--- config.mk ---
export PLATFORM = asap7
export DESIGN_NAME = panel_entry_ctrl
export DESIGN_NICKNAME = d
export VERILOG_FILES = /design/src/rtl/panel_entry_ctrl.sv
export SDC_FILE = /design/constraint.sdc
export NUM_CORES = 1
export LEC_CHECK = 0
export BUFFER_PORTS_ARGS = -buffer_cell BUFx2_ASAP7_75t_R
export CAP_MARGIN = 20
export CORE_UTILIZATION = 50
export CORNER = BC
export DETAILED_ROUTE_END_ITERATION = 7
export PLACE_DENSITY = 0.74
export SLEW_MARGIN = 20
export SYNTH_ARGS = -nofsm -noshare
export SYNTH_HDL_FRONTEND = slang
export SYNTH_SLANG_ARGS = --single-unit
--- constraint.sdc ---
# times in ps, capacitances in fF
create_clock -name clk -period 300 [get_ports clk]
set_input_delay 45 -clock clk [delete_from_list [all_inputs] [get_ports clk]]
set_output_delay 45 -clock clk [all_outputs]
set_load 5 [all_outputs]
--- src/rtl/panel_entry_ctrl.sv ---
// Front-panel command sequencer: hex entry, panel address, memory and CPU-register handshakes.
// Optional `PANEL_AUTOREAD_EN adds a READ of addr after load, dec and a completed store.
`timescale 1ns/1ps

module panel_entry_ctrl #(
  parameter int ADDR_W      = 16,
  parameter int DATA_W      = 8,
  parameter int ACK_TIMEOUT = 255
) (
  input  logic              clk,
  input  logic              rst_n,
  input  logic [15:0]       key_hex,
  input  logic              key_load,
  input  logic              key_storeinc,
  input  logic              key_dec,
  input  logic [4:0]        key_reg,
  output logic [ADDR_W-1:0] entry,
  output logic [ADDR_W-1:0] addr,
  output logic [DATA_W-1:0] disp_data,
  output logic              busy,
  output logic              mem_req,
  output logic              mem_we,
  output logic [ADDR_W-1:0] mem_addr,
  output logic [DATA_W-1:0] mem_wdata,
  input  logic              mem_ack,
  input  logic [DATA_W-1:0] mem_rdata,
  output logic              reg_req,
  output logic [2:0]        reg_sel,
  output logic [ADDR_W-1:0] reg_wdata,
  input  logic              reg_ack,
  output logic              err
);

  localparam int CNT_W = $clog2(ACK_TIMEOUT + 1);

`ifdef PANEL_AUTOREAD_EN
  typedef enum logic [1:0] {IDLE, WRITE, READ, REG} state_t;
`else
  typedef enum logic [1:0] {IDLE, WRITE, REG} state_t;
`endif

  state_t           state;
  logic [CNT_W-1:0] tmo_cnt;
  logic             tmo_hit;

  assign tmo_hit = (tmo_cnt == CNT_W'(ACK_TIMEOUT - 1));

  function automatic logic [3:0] low_digit(input logic [15:0] k);
    low_digit = 4'd0;
    for (int i = 15; i >= 0; i--)
      if (k[i]) low_digit = 4'(i);
  endfunction

  function automatic logic [2:0] low_reg(input logic [4:0] k);
    low_reg = 3'd0;
    for (int i = 4; i >= 0; i--)
      if (k[i]) low_reg = 3'(i);
  endfunction

  // All outputs are registered; err is a single-cycle strobe cleared by default.
  always_ff @(posedge clk or negedge rst_n) begin
    if (!rst_n) begin
      state     <= IDLE;
      tmo_cnt   <= '0;
      entry     <= '0;
      addr      <= '0;
      disp_data <= '0;
      busy      <= 1'b0;
      mem_req   <= 1'b0;
      mem_we    <= 1'b0;
      mem_addr  <= '0;
      mem_wdata <= '0;
      reg_req   <= 1'b0;
      reg_sel   <= 3'd0;
      reg_wdata <= '0;
      err       <= 1'b0;
    end else begin
      err <= 1'b0;
      case (state)
        IDLE: begin
          if (key_storeinc) begin
            state     <= WRITE;
            busy      <= 1'b1;
            mem_req   <= 1'b1;
            mem_we    <= 1'b1;
            mem_addr  <= addr;
            mem_wdata <= entry[DATA_W-1:0];
            tmo_cnt   <= '0;
          end else if (key_load) begin
            addr  <= entry;
            entry <= '0;
`ifdef PANEL_AUTOREAD_EN
            state    <= READ;
            busy     <= 1'b1;
            mem_req  <= 1'b1;
            mem_we   <= 1'b0;
            mem_addr <= entry;
            tmo_cnt  <= '0;
`endif
          end else if (key_dec) begin
            addr <= addr - ADDR_W'(1);
`ifdef PANEL_AUTOREAD_EN
            state    <= READ;
            busy     <= 1'b1;
            mem_req  <= 1'b1;
            mem_we   <= 1'b0;
            mem_addr <= addr - ADDR_W'(1);
            tmo_cnt  <= '0;
`endif
          end else if (|key_reg) begin
            state     <= REG;
            busy      <= 1'b1;
            reg_req   <= 1'b1;
            reg_sel   <= low_reg(key_reg);
            reg_wdata <= entry;
            tmo_cnt   <= '0;
          end else if (|key_hex) begin
            entry <= {entry[ADDR_W-5:0], low_digit(key_hex)};
          end
        end

        WRITE: begin
          if (mem_ack) begin
            mem_req   <= 1'b0;
            disp_data <= mem_wdata;
            addr      <= addr + ADDR_W'(1);
            entry     <= '0;
            tmo_cnt   <= '0;
`ifdef PANEL_AUTOREAD_EN
            state <= READ;
`else
            state <= IDLE;
            busy  <= 1'b0;
`endif
          end else if (tmo_hit) begin
            mem_req <= 1'b0;
            err     <= 1'b1;
            state   <= IDLE;
            busy    <= 1'b0;
            tmo_cnt <= CNT_W'(ACK_TIMEOUT);
          end else begin
            tmo_cnt <= tmo_cnt + CNT_W'(1);
          end
        end

`ifdef PANEL_AUTOREAD_EN
        // After a write the request drops for one cycle before the read request rises.
        READ: begin
          if (!mem_req) begin
            mem_req  <= 1'b1;
            mem_we   <= 1'b0;
            mem_addr <= addr;
            tmo_cnt  <= '0;
          end else if (mem_ack) begin
            mem_req   <= 1'b0;
            disp_data <= mem_rdata;
            state     <= IDLE;
            busy      <= 1'b0;
          end else if (tmo_hit) begin
            mem_req <= 1'b0;
            err     <= 1'b1;
            state   <= IDLE;
            busy    <= 1'b0;
            tmo_cnt <= CNT_W'(ACK_TIMEOUT);
          end else begin
            tmo_cnt <= tmo_cnt + CNT_W'(1);
          end
        end
`endif

        REG: begin
          if (reg_ack) begin
            reg_req <= 1'b0;
            entry   <= '0;
            state   <= IDLE;
            busy    <= 1'b0;
          end else if (tmo_hit) begin
            reg_req <= 1'b0;
            err     <= 1'b1;
            state   <= IDLE;
            busy    <= 1'b0;
            tmo_cnt <= CNT_W'(ACK_TIMEOUT);
          end else begin
            tmo_cnt <= tmo_cnt + CNT_W'(1);
          end
        end

        default: begin
          state   <= IDLE;
          busy    <= 1'b0;
          mem_req <= 1'b0;
          reg_req <= 1'b0;
        end
      endcase
    end
  end

endmodule
# Yosys cells after proc, flatten, opt, wreduce, memory -nomap -nowiden
# Index checks and enable logic that the tools add are counted.
# word_totals
register_bits	98
out_inout_bits	88
# op_classes
n_addsub	3
n_eq_ne	20
muxes	69
bitwise	5
reduce_logical	14
# ops
op	n
16-bit 2-to-1 mux	11
4-bit 2-to-1 mux	16
8-bit 2-to-1 mux	7
16-bit case mux with 3 select lines	1
16-bit case mux with 2 select lines	1
3-bit != test (second input constant)	9
8-bit case mux with 3 select lines	1
16-bit by 1-bit adder with 16-bit output (second input constant)	1
2-bit != test (second input constant)	8
16-bit OR reduction	1
16-bit by 1-bit subtractor with 16-bit output (second input constant)	1
1-bit 2-to-1 mux	15
3-bit 2-to-1 mux	5
2-bit 2-to-1 mux	7
5-bit AND reduction	2
1-bit case mux with 3 select lines	3
8-bit by 1-bit adder with 8-bit output (second input constant)	1
8-bit == test (second input constant)	1
7-bit AND reduction	1
2-bit case mux with 3 select lines	1
3-bit AND reduction	2
6-bit AND reduction	1
1-bit NOT	5
5-bit OR reduction	1
other kinds (8)	9

# Depth between registers and ports, before layout
# Gate-level depths: netlist of the first run.
# logic_depth
ltp_word	22
depth_mapped	9
ltp_nobuf	5

# Least setup slack after synthesis of the first run
# OpenSTA, ideal clock, no wires.
# synth_path
path_kind	reg2reg
start	register addr[2]
end	register addr[14]
setup_time_ps	15.8
arrival_ps	212.2
required_ps	284.2
path_slack_ps	72.0
stages_incl_launch_ff	7
cell_sequence	DFFASRHQNx1 > BUFx6f > OR4x2 > OR5x2 > OR5x1 > OA211x2 > OAI22x1
# synth_via
elab_chain_len	5
# synth_lines
element	line_no	rtl
start, declared	18	output logic [ADDR_W-1:0] addr,
start signal, assigned	90	addr <= entry;
start signal, assigned	101	addr <= addr - ADDR_W'(1);
start signal, assigned	126	addr <= addr + ADDR_W'(1);
16-bit by 1-bit subtractor with 16-bit output	101	
16-bit 2-to-1 mux	100	end else if (key_dec) begin
16-bit 2-to-1 mux	89	end else if (key_load) begin
16-bit 2-to-1 mux	81	if (key_storeinc) begin
16-bit case mux with 2 select lines *	79	case (state)
# Every way passes the cells marked *; elsewhere a longest branch is shown, timed or not. The select of a mux whose other input is x is not followed.
# A chain may end at the register's enable or synchronous reset.

# Worst setup path in the final report of the first run
# layout_path
start	register state[0]
end	register addr[6]
# layout_via
elab_chain_len	3
# layout_lines
element	line_no	rtl
start, declared	42	state_t state;
start signal, assigned	63	state <= IDLE;
start signal, assigned	82	state <= WRITE;
start signal, assigned	111	state <= REG;
2-bit by 1-bit == test with 1-bit output / 2-bit logical NOT (equally long branches)	79	
2-bit != test (no line) (tied with other cells)	n/a	
4-bit AND reduction (no line)	n/a	
# Parallel ways exist; a longest one is shown, timed or not.

==> flow_metrics.py, run 1 <==
metrics = {
    "run_status": {
        "run_status": "finished clean",
    },
    "synthesis": {
        "netlist.area_leader.share_pct": 44.1,
        "syn_inst": 620,
        "synth-adder-area-share_pct": 0,
        "synth_area_leaders": "DFFASRHQNx1 (44%), OA21x2 (7.1%), NAND2x1 (6.6%)",
        "syn_avg_cell_area_sq_um": 0.136,
        "synth_compound_area_share_pct": 22.9,
        "async_reset_ff_share_pct": 100,
        "synth_xor_area_share_pct": 2.66,
        "synthSimpleGateAreaFrac_pct": 21.4,
        "synth_flop_cell": "DFFASRHQNx1",
        "yosysSeqAreaShare_pct": 44.1,
        "ys_types": 43,
        "synth_comb_area_leader": "compound AO/OA/AOI/OAI gates",
        "synthesis.area_sq_um": 84.3,
        "ys_warn_count": 1,
        "synth_top_cell_by_area": "DFFASRHQNx1",
        "synth-seq-cells": 98,
    },
    "global_routing": {
        "grt_start_max_net_pins": 42,
        "grt_overflow": 0,
        "grtUsageTotal_pct": 9.66,
        "grt_pass1_vias": 5895,
        "grt_pass1_wl_mm": 2.84,
    },
    "route": {
        "dr.first_iter.drc_count": 165,
        "wl_mm": 1.78,
        "wl_per_cell_microns": 1.93,
        "firstDrtPassIters": 4,
        "drtAntennaViolNets": 0,
        "vias_per_cell": 6.85,
        "vias": 6315,
        "drc": 0,
    },
    "clock_network": {
        "cts_buffers": 9,
        "cts_sinks": 98,
        "clock_latency_ps": 50,
        "cts_tree": "built",
        "cts.repair.resized": 0,
        "cts_max_level": 3,
        "post-cts-setup-buffers": 0,
        "ctsRootBufferMaster": "BUFx4",
        "postCtsHoldBufs": 0,
        "clock_path_buffers": 2,
        "cts.clk_slew.worst_paths_ps": 22,
    },
    "finish": {
        "multiInputGateArea_sq_um": 39.6,
        "nets": 859,
        "nFillCells": 919,
        "antenna_cells": 0,
        "final_util_pct": 61.1,
        "drive_gt1_share_pct": 34.8,
        "regArea_sq_um": 37.1,
        "syn_to_final_growth_pct": 18.8,
    },
    "critical_path": {
        "crit_path_max_incr_delay_ps": 59,
        "r2r-end": "addr[6]",
        "r2r_slack_ps": 47,
        "critPathTopFamily": "compound AO/OA/AOI/OAI gates",
        "cp_data_arrival_time_ps": 298,
        "crit_start": "state[0]",
        "crit_chain": "BUFx3 -> INVx1 -> AND3x1 -> OAI21x1 -> OR4x1 -> OA211x2",
        "worst-path-buf-inv": 2,
        "worst-setup-path-type": "flop to flop",
        "reg2reg_from": "state[0]",
        "critical_path_cell_count": 6,
        "worstPathRequired_ps": 346,
        "crit_path_max_fanout": 17,
        "cp_slowest_cell": "DFFASRHQNx1",
        "cp-endpoint": "addr[6]",
        "reg2reg_depth": 6,
        "start_kind": "flop",
        "cp-end-kind": "flop",
    },
    "floorplan": {
        "die_w_microns": 15.0,
        "die_y_microns": 15.0,
        "die_area_sq_um": 224,
        "num_rows": 47,
        "io_pins": 124,
        "coreArea_sq_um": 164,
        "start_util_pct": 51.4,
    },
    "sta": {
        "fin_skew_ps": 3.67,
        "clock.fmax_mhz": 3950,
        "fin_crit_ps": 253,
        "hold_violations": 0,
        "slew_viol_final": 0,
        "min_period_over_period_pct": 84.3,
        "rsz0062_at_grt": "no",
        "slew_headroom_pct": 64.0,
        "worst_pin_slew_ps": 115,
        "finalSetupViolCount": 0,
        "setup_tns_ps": 0,
    },
    "pwr": {
        "power.total_w": 0.00277,
        "p_per_area_nw_per_um2": 27700,
        "vdd_ir_drop_max_v": 0.00572,
        "p_leak_nw": 48.6,
    },
    "placed_design": {
        "dpl.hpwl_mm": 1.35,
        "gp_congestion": 0.593,
        "port_buffers": 115,
    },
    "min_path": {
        "hold_class": "primary input to asynchronous set/reset pin",
    },
    "job": {
        "max_cap_violations": 0,
    },
}
-- where the power goes --
| part | internal [W] | switching (W) | total [W] |
|---|---|---|---|
| combinational | 0.000619 | 0.000884 | 0.00150 |
| clock | 0.000124 | 0.000173 | 0.000297 |
| sequential | 0.000778 | 0.000195 | 0.000973 |
| total | 0.00152 | 0.00125 | 0.00277 |
-- worst min path at each step --
stage | cells past startpoint | to | from
global placement | 1 | mem_we | mem_we
CTS | 1 | mem_wdata[3] | rst_n
global route | 1 | mem_wdata[3] | rst_n
finish | 1 | mem_wdata[3] | rst_n
floorplan | 0 | addr[0] | rst_n
detailed placement | 1 | mem_we | mem_we
-- cell families (layout without fill, tap and decap cells) --
logic type | count (synthesis) | after routing
other cells | 1 | 98
buf+inv | 142 | 253
simple gates | 194 | 194
xor+xnor | 14 | 14
compound gates | 171 | 171
flops | 98 | 98
-- cells in the mapped netlist, types with 5 or more instances --
cell and n:
OR5x1 5, OA211x2 22, INVx1 106, AND3x1 27
DFFASRHQNx1 98, OR3x1 16, NOR2x1 18, AOI21x1 26
XNOR2x2 10, BUFx2 29, AND2x2 17, OAI21x1 9
OA21x2 59, NAND2x1 64, OR4x1 15, OR4x2 5
BUFx3 6, AO21x1 31, OR2x2 11
-- placed cells by master (no fill, tap or decap), types with 2 or more instances in the layout --
cell type,n
AND2x2,17
NAND3x1,2
AND5x1,4
DFFASRHQNx1,98
AND3x1,27
OR3x1,16
AOI211x1,3
AO222x2,2
XOR2x2,4
AND4x1,4
INVx5,3
OR5x1,5
AO21x1,31
BUFx2,116
OR3x4,2
OAI21x1,9
NAND2x1,64
AO22x1,3
OA211x2,22
OR2x2,11
OA21x2,59
TIEHIx1,98
AOI21x1,26
OA31x2,2
OR4x1,15
BUFx3,15
AOI221x1,2
AO32x1,3
AO221x1,3
NOR2x1,18
OR4x2,5
BUFx4,9
INVx1,106
XNOR2x2,10
-- cell type report --
type,instances,area share (%)
tap,94,2.74
sequential,98,37.1
inverter,106,4.63
clock inverter,4,0.379
clock buffer,12,1.40
multi-input combinational,379,39.6
tie,98,4.28
timing repair buffer,131,9.83
-- stage by stage --
stage / std cells / instance area, sq um / hold slack (ps) / worst slack (ps)
3_3_place_gp: 906 / 98.3 / 37.5 / 58.5
5_1_grt: 922 / 100 / 1.97 / 41.3
2_1_floorplan: 717 / 88.5 / 28.1 / 72.0
3_5_place_dp: 906 / 98.3 / 37.5 / 55.1
6_report: 922 / 100 / 3.75 / 47.1
4_1_cts: 922 / 100 / 4.05 / 51.3
-- flip-flops by register name, indices dropped and copies added, names as in the netlist --
name / cells
addr: 16
busy: 1
disp_data: 8
entry: 16
err: 1
mem_addr: 16
mem_req: 1
mem_wdata: 8
mem_we: 1
reg_req: 1
reg_sel: 3
reg_wdata: 16
state: 2
tmo_cnt: 8
-- layer usage --
layer	track usage (%)	up-vias	wire length (microns)
M3	18.5	414	845
M2	22.4	3441	672
M1	-	2387	-
M6	0	0	0
M4	3.44	73	193
M5	3.18	0	67
M7	0	-	0
No activity file was read; power rests on OpenSTA's default activity.
==> run 2, diff against run 1 <==
- clock period: 300 -> 240 ps (I/O delays scaled with it)
==> run 2 against run 1 <==
Effect of this change:
- register-to-register slack got worse by 28 ps
- final cell count increased by 1.7%
- largest power group unchanged
- critical endpoint is now addr[13]
- worst hold slack got worse by 2.9 ps
- critical path type unchanged
==> flow_metrics.py, run 2 (synthesis gave the netlist of run 1 again) <==
metrics = {
    "finish": {
        "final_util_pct": 62.0,
        "post-route-cell-area_sq_um": 102,
        "final_common_cell": "BUFx2",
        "syn_to_final_growth_pct": 20.6,
        "antenna_cells": 0,
        "final_cell_mix": "BUFx2 (115), INVx1 (106), DFFASRHQNx1 (98), TIEHIx1 (98), NAND2x1 (64)",
        "drive_gt1_share_pct": 36.0,
        "nets": 875,
    },
    "route": {
        "dr.first_iter.drc_count": 128,
        "dr_wl_m3_microns": 927,
        "wl_per_cell_microns": 1.98,
        "drtAntennaViolNets": 0,
        "m4_length_microns": 224,
        "vias": 6596,
        "drc": 0,
        "vias_per_cell": 7.03,
        "wl_mm": 1.86,
        "m2_length_microns": 651,
        "firstDrtPassIters": 5,
    },
    "clock_network": {
        "cts_buffers": 9,
        "cts.repair.resized": 0,
        "cts.clk_slew.worst_paths_ps": 22,
        "ctsRootBufferMaster": "BUFx4",
        "post-cts-setup-buffers": 0,
        "cts_sinks": 98,
        "postCtsHoldBufs": 0,
        "cts_max_level": 3,
        "clock_latency_ps": 50,
        "cts_tree": "built",
        "clock_path_buffers": 2,
    },
    "pwr": {
        "p_per_area_nw_per_um2": 34500,
        "switching_share_pct": 45.2,
        "internal_power_w": 0.00192,
        "clkPwrFrac_pct": 10.3,
        "p_sw_w": 0.00159,
        "power_frac_comb_pct": 56.0,
        "p_leak_nw": 50.0,
        "seqPwrFrac_pct": 33.7,
        "vdd_ir_drop_max_v": 0.00705,
        "power.total_w": 0.00351,
    },
    "placed_design": {
        "gp_congestion": 0.575,
        "post_dp_cell_area_sq_um": 99.9,
        "port_buffers": 115,
        "dpl.hpwl_mm": 1.41,
    },
    "critical_path": {
        "crit_chain": "BUFx3 -> AND5x1 -> AND5x1 -> XNOR2x2 -> AOI221x1 -> AOI22x1",
        "worstPathRequired_ps": 276,
        "crit_path_max_fanout": 12,
        "reg2reg_from": "addr[0]",
        "reg2reg_depth": 6,
        "r2r-end": "addr[13]",
        "worst-path-buf-inv": 1,
        "worst-setup-path-type": "flop to flop",
        "cp-end-kind": "flop",
        "crit_path_max_incr_delay_ps": 45,
        "start_kind": "flop",
        "r2r_slack_ps": 19,
        "critPathTopFamily": "simple AND/OR/NAND/NOR gates",
        "crit_top_cell": "AND5x1",
        "cp_slowest_cell": "DFFASRHQNx1",
        "cp_data_arrival_time_ps": 257,
    },
    "min_path": {
        "hold_class": "primary input to asynchronous set/reset pin",
    },
    "global_routing": {
        "m3_usage_pct": 19.6,
        "grt_overflow": 0,
        "grt_pass1_wl_mm": 2.91,
        "grt_pass1_vias": 5923,
        "grt_start_max_net_pins": 49,
        "grt-busiest-layer": "M2",
        "use_m2_pct": 23.1,
        "use_m4_pct": 3.02,
        "grtUsageTotal_pct": 9.96,
    },
    "run_status": {
        "run_status": "finished clean",
    },
    "floorplan": {
        "num_rows": 47,
        "die_y_microns": 15.0,
        "die_w_microns": 15.0,
        "start_util_pct": 51.4,
        "coreArea_sq_um": 164,
        "io_pins": 124,
        "die_area_sq_um": 224,
    },
    "sta": {
        "worst_pin_slew_ps": 138,
        "fin_crit_ps": 221,
        "finalSetupViolCount": 0,
        "clock.fmax_mhz": 4530,
        "fin_skew_ps": 4.19,
        "slew_headroom_pct": 56.9,
        "min_period_over_period_pct": 91.9,
        "setup_tns_ps": 0,
        "rsz0062_at_grt": "no",
        "hold_violations": 0,
        "slew_viol_final": 0,
    },
    "job": {
        "max_cap_violations": 0,
    },
}
==> run 2: cell types whose count changed in the layout (fill, tap and decap cells not counted), sizes merged <==
cell | before | now
INV | 110 | 111
BUF | 143 | 158
==> run 2: power by group through the flow <==
stage	Combinational (W)	Clock, W	Sequential (W)
2_1_floorplan	0.00152	0	0.00116
3_5_place_dp	0.00196	0	0.00120
4_1_cts	0.00197	0.000366	0.00118
3_3_place_gp	0.00194	0	0.00120
5_1_grt	0.00203	0.000380	0.00120
6_report	0.00196	0.000361	0.00118
==> run 2: how the worst max path moves through the flow <==
stage,startpoint,endpoint,slack [ps],cells past startpoint
after floorplan,addr[2],addr[14],12,6
after CTS,addr[0],addr[13],20,6
final,addr[0],addr[13],19,6
after global placement,addr[2],addr[14],25,5
after global routing,addr[0],addr[13],17,6
after detailed placement,addr[2],addr[14],23,5
==> run 2: per-stage QoR <==
step	cells	hold slack [ps]	worst slack, ps
4_1_cts	938	4.49	20.5
6_report	938	0.825	19.4
2_1_floorplan	717	19.1	12.0
5_1_grt	938	4.12	16.6
3_3_place_gp	922	37.5	25.3
3_5_place_dp	922	37.7	23.2
==> run 2: cell type report <==
class	count	area [sq um]
Clock inverter	5	0.437
Multi-Input combinational cell	379	39.6
Timing Repair Buffer	147	11.4
Inverter	106	4.64
Sequential cell	98	37.1
Clock buffer	11	1.27
Tie cell	98	4.29
Fill cell	913	62.2
Tap cell	94	2.74
==> run 2: routing by layer <==
| metal | vias to the layer above | part of all wire [%] |
|---|---|---|
| M2 | 3626 | 35 |
| M6 | 0 | 0 |
| M7 | - | 0 |
| M1 | 2419 | - |
| M5 | 0 | 3.1 |
| M3 | 483 | 50 |
| M4 | 68 | 12 |
==> run 2: worst register-to-register path, stage delays in order (launching register included) <==
cell and delay, ps:
DFFASRHQNx1 45, BUFx3 24, AND5x1 40, AND5x1 43
XNOR2x2 27, AOI221x1 14, AOI22x1 15
==> run 3, diff against run 2 <==
- ABC_AREA: not set -> 1
==> run 3 against run 2 <==
Effect of this change:
- the run now ends with negative setup slack unresolved
- final area rose by 0.56%
- core utilization is 0.61 points higher
- die area fell by 1.1%
- synthesized cell count increased by 2.1%
- final cell count up 3.7%
- critical path depth is 8 higher
- routed wire length shrank 9.7%
- critical path type unchanged
==> flow_metrics.py, run 3 <==
metrics = {
    "run_status": {
        "run_status": "finished, violations left",
        "violations": "negative setup slack",
    },
    "sta": {
        "slew_headroom_pct": 63.6,
        "slew_viol_final": 0,
        "fin_skew_ps": 3.88,
        "worst_pin_slew_ps": 117,
        "rsz0062_at_grt": "yes",
        "finalSetupViolCount": 5,
        "fin_crit_ps": 246,
        "setup_tns_ps": -20.4,
        "setup_ws_ps": -6.44,
        "hold_violations": 0,
        "clock.fmax_mhz": 4060,
        "whs_ps": 2.51,
        "min_period_over_period_pct": 103,
    },
    "clock_network": {
        "cts_buffers": 9,
        "clock_latency_ps": 50,
        "cts_tree": "built",
        "clock_path_buffers": 2,
        "ctsRootBufferMaster": "BUFx4",
        "cts_max_level": 3,
        "cts_sinks": 98,
        "cts.clk_slew.worst_paths_ps": 22,
    },
    "finish": {
        "nFillCells": 885,
        "syn_to_final_growth_pct": 22.8,
        "antenna_cells": 0,
        "drive_gt1_share_pct": 28.9,
        "regArea_sq_um": 37.1,
        "final_cell_mix": "INVx1 (123), BUFx2 (119), DFFASRHQNx1 (98), TIEHIx1 (98), AO21x1 (95)",
        "post-route-cell-area_sq_um": 102,
        "nets": 910,
        "final_common_cell": "INVx1",
        "stdcell_count": 973,
        "multiInputGateArea_sq_um": 38.0,
    },
    "pwr": {
        "vdd_ir_drop_max_v": 0.00627,
        "internal_power_w": 0.00134,
        "p_leak_nw": 50.3,
        "clkPwrFrac_pct": 13.6,
        "p_sw_w": 0.00119,
        "power_frac_comb_pct": 52.5,
        "seqPwrFrac_pct": 33.8,
        "p_per_area_nw_per_um2": 24700,
        "switching_share_pct": 47.0,
    },
    "route": {
        "dr.first_iter.drc_count": 121,
        "drc": 0,
        "drtAntennaViolNets": 0,
        "wl_mm": 1.68,
        "vias_per_cell": 6.27,
        "firstDrtPassIters": 4,
        "vias": 6105,
        "wl_per_cell_microns": 1.73,
    },
    "synthesis": {
        "synthesis.area_sq_um": 83.2,
        "yosysSeqAreaShare_pct": 44.7,
        "async_reset_ff_share_pct": 100,
        "synth.most_common_cell": "INVx1",
        "syn_inst": 633,
        "synth_top_cell_by_area": "DFFASRHQNx1",
        "synth_flop_cell": "DFFASRHQNx1",
        "syn_avg_cell_area_sq_um": 0.131,
        "synth.top_cells.by_count": "INVx1 (123), DFFASRHQNx1 (98), AO21x1 (95)",
        "netlist.area_leader.share_pct": 44.7,
        "synth-seq-cells": 98,
        "ys_types": 38,
        "ys_warn_count": 1,
        "synth_area_leaders": "DFFASRHQNx1 (45%), AO21x1 (10%), NOR2x1 (9.9%)",
    },
    "floorplan": {
        "die_area_sq_um": 222,
        "die_y_microns": 14.9,
        "start_util_pct": 51.0,
        "die_w_microns": 14.9,
        "coreArea_sq_um": 163,
        "num_rows": 47,
        "io_pins": 124,
    },
    "critical_path": {
        "cp_slowest_cell": "DFFASRHQNx1",
        "worst-setup-path-type": "flop to flop",
        "cp-end-kind": "flop",
        "start_kind": "flop",
        "worstPathRequired_ps": 276,
        "cp_data_arrival_time_ps": 282,
        "crit_path_max_incr_delay_ps": 54,
        "crit_path_max_fanout": 3,
        "crit_chain": "NOR2x2 -> NAND2x2 -> NOR2x2 -> NAND2x2 -> NOR2x2 -> NAND2x2 -> NOR2x2 -> NAND2x2 -> NOR2x2 -> NAND2x2 -> INVx4 -> AOI21x1 -> AOI21x1 -> AOI21x1",
    },
    "global_routing": {
        "grt_pass1_wl_mm": 2.73,
        "grt_overflow": 0,
        "grt_pass1_vias": 5672,
        "grtUsageTotal_pct": 9.32,
        "grt_start_max_net_pins": 37,
    },
    "job": {
        "max_cap_violations": 0,
    },
    "placed_design": {
        "dpl.hpwl_mm": 1.29,
        "dp_cells": 943,
        "place_ws_ps": -3.61,
        "post_dp_cell_area_sq_um": 99.2,
        "gp_congestion": 0.557,
        "port_buffers": 115,
    },
    "min_path": {
        "hold_class": "primary input to flop",
    },
}
==> run 3: cell count changes after synthesis, moves of 12 or more <==
cell	change
NOR2x1	+76
AO21x1	+64
OA21x2	-41
NAND2x1	-33
INVx1	+17
OA211x2	-16
OR3x1	-16
BUFx2	-12
==> run 3: per-layer routing <==
metal	up-vias	wire (microns)	global-route usage [%]
M3	331	869	19.4
M7	-	0	0
M1	2376	-	-
M4	69	153	2.77
M5	0	49	2.33
M6	0	0	0
M2	3329	608	20.8
==> run 3: cell type report <==
cell class                      instances  area share, %
Inverter                              134           5.97
Timing Repair Buffer                  157           12.0
Sequential cell                        98           36.4
Multi-Input combinational cell        376           37.2
Clock buffer                           11           1.14
Tap cell                               94           2.68
Clock inverter                          5          0.442
Tie cell                               98           4.20
==> run 3: stage by stage <==
step / utilization (%) / power [W]
6_report: 62.6 / 0.00252
5_1_grt: 62.6 / 0.00261
4_1_cts: 62.1 / 0.00252
3_5_place_dp: 60.8 / 0.00218
3_3_place_gp: 60.8 / 0.00217
2_1_floorplan: - / 0.00189
==> run 3: final timing paths <==
path	depth (start not counted)	endpoint	startpoint	slack, ps
worst min register to register	1	mem_req	mem_req	39
min in group asynchronous	2	mem_addr[15]	rst_n	8
worst max-delay path	14	addr[12]	addr[0]	-6
max in group asynchronous	3	reg_wdata[10]	rst_n	155
worst max register to register	14	addr[12]	addr[0]	-6
worst min-delay path	3	entry[0]	key_hex[0]	3
==> run 3: power groups by stage <==
stage	clock network [W]	logic (W)	registers (W)
finish	0.000344	0.00133	0.000853
detailed placement	0	0.00131	0.000870
global placement	0	0.00130	0.000866
floorplan	0	0.00107	0.000825
CTS	0.000350	0.00132	0.000854
global route	0.000366	0.00138	0.000864
==> run 3: kinds of logic after synthesis <==
group | share of synthesized area [%]
xor gates and xnor gates | 1.54
AOI/OAI and AO/OA | 19.6
DFF | 44.7
buffers and inverters | 9.80
other | 0.0526
and+or+nand+nor | 24.3
==> run 3: worst max-delay path, delay by kind of cell, from the launching register on <==
| family | cells | cell delay, ps |
|---|---|---|
| flip-flops | 1 | 54 |
| AO/OA/AOI/OAI | 3 | 31 |
| AND/OR/NAND/NOR | 10 | 134 |
| buffers and inverters | 1 | 9 |
==> run 3: timing repair <==
item,CTS,global route
resized for setup,0,2
endpoints found under the hold margin,2,4
cloned,0,0
endpoints found under the setup margin,7,7
hold buffers,2,1
pin swaps,5,6
setup buffers,5,6
